--- src/rtl/serial_tx_en.sv ---
// serial_tx_en: parallel-in serial-out transmitter with a one-clock sample strobe per bit period
module serial_tx_en #(
  parameter int WIDTH = 8,
  parameter int DIV = 1,
  parameter int MSB_FIRST = 1
) (
  input  logic             clk,
  input  logic             reset,
  input  logic             load_valid,
  input  logic [WIDTH-1:0] load_data,
  output logic             load_ready,
  output logic             sd,
  output logic             sen,
  output logic             last,
  output logic             busy
);
  localparam int BW = $clog2(WIDTH);
  localparam int DW = DIV > 1 ? $clog2(DIV) : 1;
  localparam logic [0:0] IDLE = 1'b0;
  localparam logic [0:0] SHIFT = 1'b1;
  localparam logic [DW-1:0] DMAX = DW'(DIV - 1);
  localparam logic [BW-1:0] BMAX = BW'(WIDTH - 1);
  logic [0:0] state;
  logic [WIDTH-1:0] sr, sr_nxt;
  logic [DW-1:0] div_cnt, div_nxt;
  logic [BW-1:0] bit_cnt, bit_nxt;
  logic first_bit, next_bit, advance, done;
  always_comb begin
    div_nxt = div_cnt == DMAX ? '0 : div_cnt + 1'b1;
    advance = sen && bit_cnt != BMAX;
    done = sen && bit_cnt == BMAX;
    bit_nxt = advance ? bit_cnt + 1'b1 : bit_cnt;
    sr_nxt = MSB_FIRST != 0 ? sr << 1 : sr >> 1;
    first_bit = MSB_FIRST != 0 ? load_data[WIDTH-1] : load_data[0];
    next_bit = MSB_FIRST != 0 ? sr[WIDTH-2] : sr[1];
  end
  // sen and last are registered, so they are computed from the counter values of the next cycle
  always_ff @(posedge clk) begin
    if (reset) begin
      state <= IDLE;
      sr <= '0;
      div_cnt <= '0;
      bit_cnt <= '0;
      load_ready <= 1'b0;
      sd <= 1'b0;
      sen <= 1'b0;
      last <= 1'b0;
      busy <= 1'b0;
    end else if (state == IDLE) begin
      if (load_valid && load_ready) begin
        state <= SHIFT;
        sr <= load_data;
        div_cnt <= '0;
        bit_cnt <= '0;
        load_ready <= 1'b0;
        busy <= 1'b1;
        sd <= first_bit;
        sen <= DMAX == '0;
      end else begin
        load_ready <= 1'b1;
      end
    end else if (done) begin
      state <= IDLE;
      div_cnt <= '0;
      bit_cnt <= '0;
      load_ready <= 1'b1;
      sd <= 1'b0;
      sen <= 1'b0;
      last <= 1'b0;
      busy <= 1'b0;
    end else begin
      div_cnt <= div_nxt;
      bit_cnt <= bit_nxt;
      sen <= div_nxt == DMAX;
      last <= div_nxt == DMAX && bit_nxt == BMAX;
      if (advance) begin
        sr <= sr_nxt;
        sd <= next_bit;
      end
    end
  end
endmodule

--- config.mk ---
export PLATFORM = asap7
export DESIGN_NAME = serial_tx_en
export DESIGN_NICKNAME = d
export VERILOG_FILES = /design/src/rtl/serial_tx_en.sv
export SDC_FILE = /design/constraint.sdc
export NUM_CORES = 1
export LEC_CHECK = 0
export ABC_AREA = 1
export BUFFER_PORTS_ARGS = -buffer_cell BUFx2_ASAP7_75t_R
export CAP_MARGIN = 30
export CORE_MARGIN = 1.2
export CORE_UTILIZATION = 56
export CORNER = WC
export DETAILED_ROUTE_END_ITERATION = 7
export PLACE_DENSITY_LB_ADDON = 0.2
export SETUP_SLACK_MARGIN = 5.0
export SKIP_LAST_GASP = 1
export SLEW_MARGIN = 15
export SYNTH_ARGS = -nofsm -noshare
export SYNTH_HDL_FRONTEND = slang
export SYNTH_SLANG_ARGS = --single-unit
--- constraint.sdc ---
# times in ps, capacitances in fF
create_clock -name clk -period 401 [get_ports clk]
set_input_delay 20.05 -clock clk [delete_from_list [all_inputs] [get_ports clk]]
set_output_delay 20.05 -clock clk [all_outputs]
set_load 1 [all_outputs]
==> impl_metrics.ini <==
[outcome]
status = completed

[power]
power_report.internal_total_uw = 60.7
cellLeakagePower_uw = 0.176
switching_share = 0.298
pwr_density_cell_nw_per_um2 = 5720
ir_worst_vdd_mv = 2.11
net-switching-power_uw = 25.8
seq_power_share = 0.521
pwr-share-clk = 0.248
combPwrFrac = 0.231

[synth]
yosys-top-cells-area = DFFHQNx1_ASAP7_75t_R 35%, AOI21x1_ASAP7_75t_R 12%, OA21x2_ASAP7_75t_R 7.6%, NOR2x1_ASAP7_75t_R 7.1%, AO21x1_ASAP7_75t_R 5.2%
synthesized_netlist_cell_count = 103
synthesis.yosys.warnings = 1
yosys.area.top_type = DFFHQNx1_ASAP7_75t_R
syn_area_um2 = 13.5
synth_seq_area_share = 0.346
syn-mean-instance-area_um2 = 0.131
post_synth_num_cell_types = 24
synthesis.nets = 114
synthDominantCellAreaShare = 0.346
ys_seq_elements = 16

[sta]
fraction_of_the_cycle_the_final_worst_path_needs = 0.860
post-route-min-period_ps = 345
setup_tns_ps = 0
clock.fmax_mhz = 2900
skew_ps = 5.45
rsz0062_at_grt = no
drv_slew = 0
worst_margin_pin_slew_ps = 176
finalSetupViolCount = 0
fin_worst_hold_slack_ps = 6.00
hold_viol_final = 0
timing.max_slew.rel_slack = 0.449

[clock_network]
cts_max_level = 1
cts_repair_resize_count = 0
clkSlewWorstSetupHoldPaths_ps = 45
clock_tree.buffer_depth = 2
cts_setup_buffers = 0
clk_latency_ps = 66
cts_buffers = 3
number_of_sinks_driven_by_the_clock_tree = 16
cts-root-buf = BUFx2_ASAP7_75t_R
cts_tree = built
post_cts_hold_buffer_count = 2

[worst_hold_path]
min_to = sen$_SDFFE_PP0P_
hold_path_startpoint = reset
worstHoldPathType = in -> reg
worst_hold_path.num_cells = 2

[worst_setup_path]
crit_start = state$_SDFF_PP0_
worstPathMaxFanout = 13
r2r-end = sr[0]$_SDFFE_PP0P_
timing.reg2reg.worst_path_depth = 5
timing.critical_path.from_type = flip-flop
cp_data_arrival_time_ps = 389
r2r_slack_ps = 56
setup.worst_path.class = reg -> reg
worstReg2RegStart = state$_SDFF_PP0_
cp_data_required_time_ps = 445
critical_path.endpoint_type = flip-flop

[global_route]
globalRoute.totalOverflow = 0
global_route_wire_length_before_repair_um = 349
grt_usage = 0.0530
number_of_global_route_vias_before_repair = 830
grt_max_degree = 14

[floorplan]
ioPinCount = 16
area_inside_the_core_boundary_um2 = 22.3
die_width_um = 7.31
floorplan.die_area_um2 = 53.4
initial_utilization = 0.605
num_rows = 17
die_height_um = 7.31

[routing]
drt_first_iter_violations = 13
drcViolationCount = 0
detail_route.first_pass.iterations = 2
routed_wirelength_um = 202
avgRoutedWirePerCell_um = 1.31
vias = 896
m4_length_um = 21
routed-wl-m3_um = 89
postRouteAntennaNets = 0
drt-m2-wl_um = 81
route.detailed.vias_per_inst = 5.82

[placed_design]
buffer_ports.inserted = 15
place.gp.congestion = 0.488
dpl.hpwl_um = 158

[flow_run]
maxCapViolations = 0

[cells_and_area]
nNetsFinal = 132
antenna_cells_inserted = 0
multi_input_area_um2 = 6.84
regArea_um2 = 4.67
fillCellCount = 131
syn_to_final_growth_pct = 12.2
drive_above_1_share = 0.383
## stage by stage
stage                     std cells  worst slack (ps)  power, uW  instance area, um^2  utilization
after floorplan                 103              76.3       65.7                 13.5            -
after global placement          148              65.8       66.3                 14.7        0.657
after detailed placement        148              62.5       66.6                 14.7        0.657
after CTS                       154              55.9       87.1                 15.1        0.678
after global routing            154              43.9       89.5                 15.1        0.678
final                           154              56.0       86.6                 15.1        0.678
## synth_stat cells (all sizes together)
master / instances
AND2: 2
AND3: 1
AO21: 9
AOI21: 14
AOI22: 1
BUF: 8
DFFHQN: 16
INV: 13
NAND2: 7
NOR2: 13
NOR3: 1
OA21: 10
OA211: 1
OAI21: 5
OAI22: 1
OR2: 1
## cells by family (layout without fill, tap and decap cells)
kind of cell           count (synthesis)  in the layout  synth area share
AO/OA/AOI/OAI                         41             41             0.330
buffers and inverters                 21             38             0.147
flip-flops                            16             16             0.346
AND/OR/NAND/NOR                       25             25             0.177
## worst max path at each step
stage                               to  depth (start not counted)
2_1_floorplan       sr[2]$_SDFFE_PP0P_                          6
3_3_place_gp   bit_cnt[2]$_SDFFE_PP0P_                          6
3_5_place_dp        sr[0]$_SDFFE_PP0P_                          4
4_1_cts             sr[0]$_SDFFE_PP0P_                          4
5_1_grt             sr[1]$_SDFFE_PP0P_                          5
6_report            sr[0]$_SDFFE_PP0P_                          5
## layer usage
metal / track usage / part of all wire / up-vias
M2: 0.113 / 0.40 / 467
M3: 0.0977 / 0.44 / 49
M4: 0.0252 / 0.10 / 13
M5: 0.0250 / 0.050 / 0
M6: 0 / 0 / 0
M7: 0 / 0 / -
M1: - / - / 367
## critical path: stages, from the launching register on
cell	delay (ps)
DFFHQNx1_ASAP7_75t_R	133
INVx5_ASAP7_75t_R	22
AO21x2_ASAP7_75t_R	51
OAI21x1_ASAP7_75t_R	49
AOI22x1_ASAP7_75t_R	48
NOR2x2_ASAP7_75t_R	18
## cells in the final DEF, fill, tap and decap left out, types with 2 or more instances in the layout
cell type / n
INVx1_ASAP7_75t_R: 10
OAI21x1_ASAP7_75t_R: 5
AND2x2_ASAP7_75t_R: 2
OA21x2_ASAP7_75t_R: 10
BUFx2_ASAP7_75t_R: 24
AOI21x1_ASAP7_75t_R: 14
NAND2x1_ASAP7_75t_R: 7
NOR2x2_ASAP7_75t_R: 2
DFFHQNx1_ASAP7_75t_R: 16
NOR2x1_ASAP7_75t_R: 11
AO21x1_ASAP7_75t_R: 8
## flip-flops by register name, summed over array words and instances (netlist names)
register,count
sr,7
busy,1
sen,1
bit_cnt,3
load_ready,1
sd,1
last,1
state,1
## power groups by stage
stage               Combinational (uW)  Clock, uW  Sequential, uW
floorplan                         20.0          0            45.6
global placement                  19.6          0            46.7
detailed placement                19.8          0            46.8
CTS                               20.1       21.7            45.2
global route                      21.2       22.8            45.5
finish                            20.0       21.5            45.2
## area by class of cell
cell class              instances  share of cell area
multi-input cells              66               0.452
inverters                      13              0.0511
repair buffers                 21               0.101
well taps                      34              0.0655
clock buffers                   4              0.0222
flip-flops and latches         16               0.308
Power figures use the tool's default switching activity.
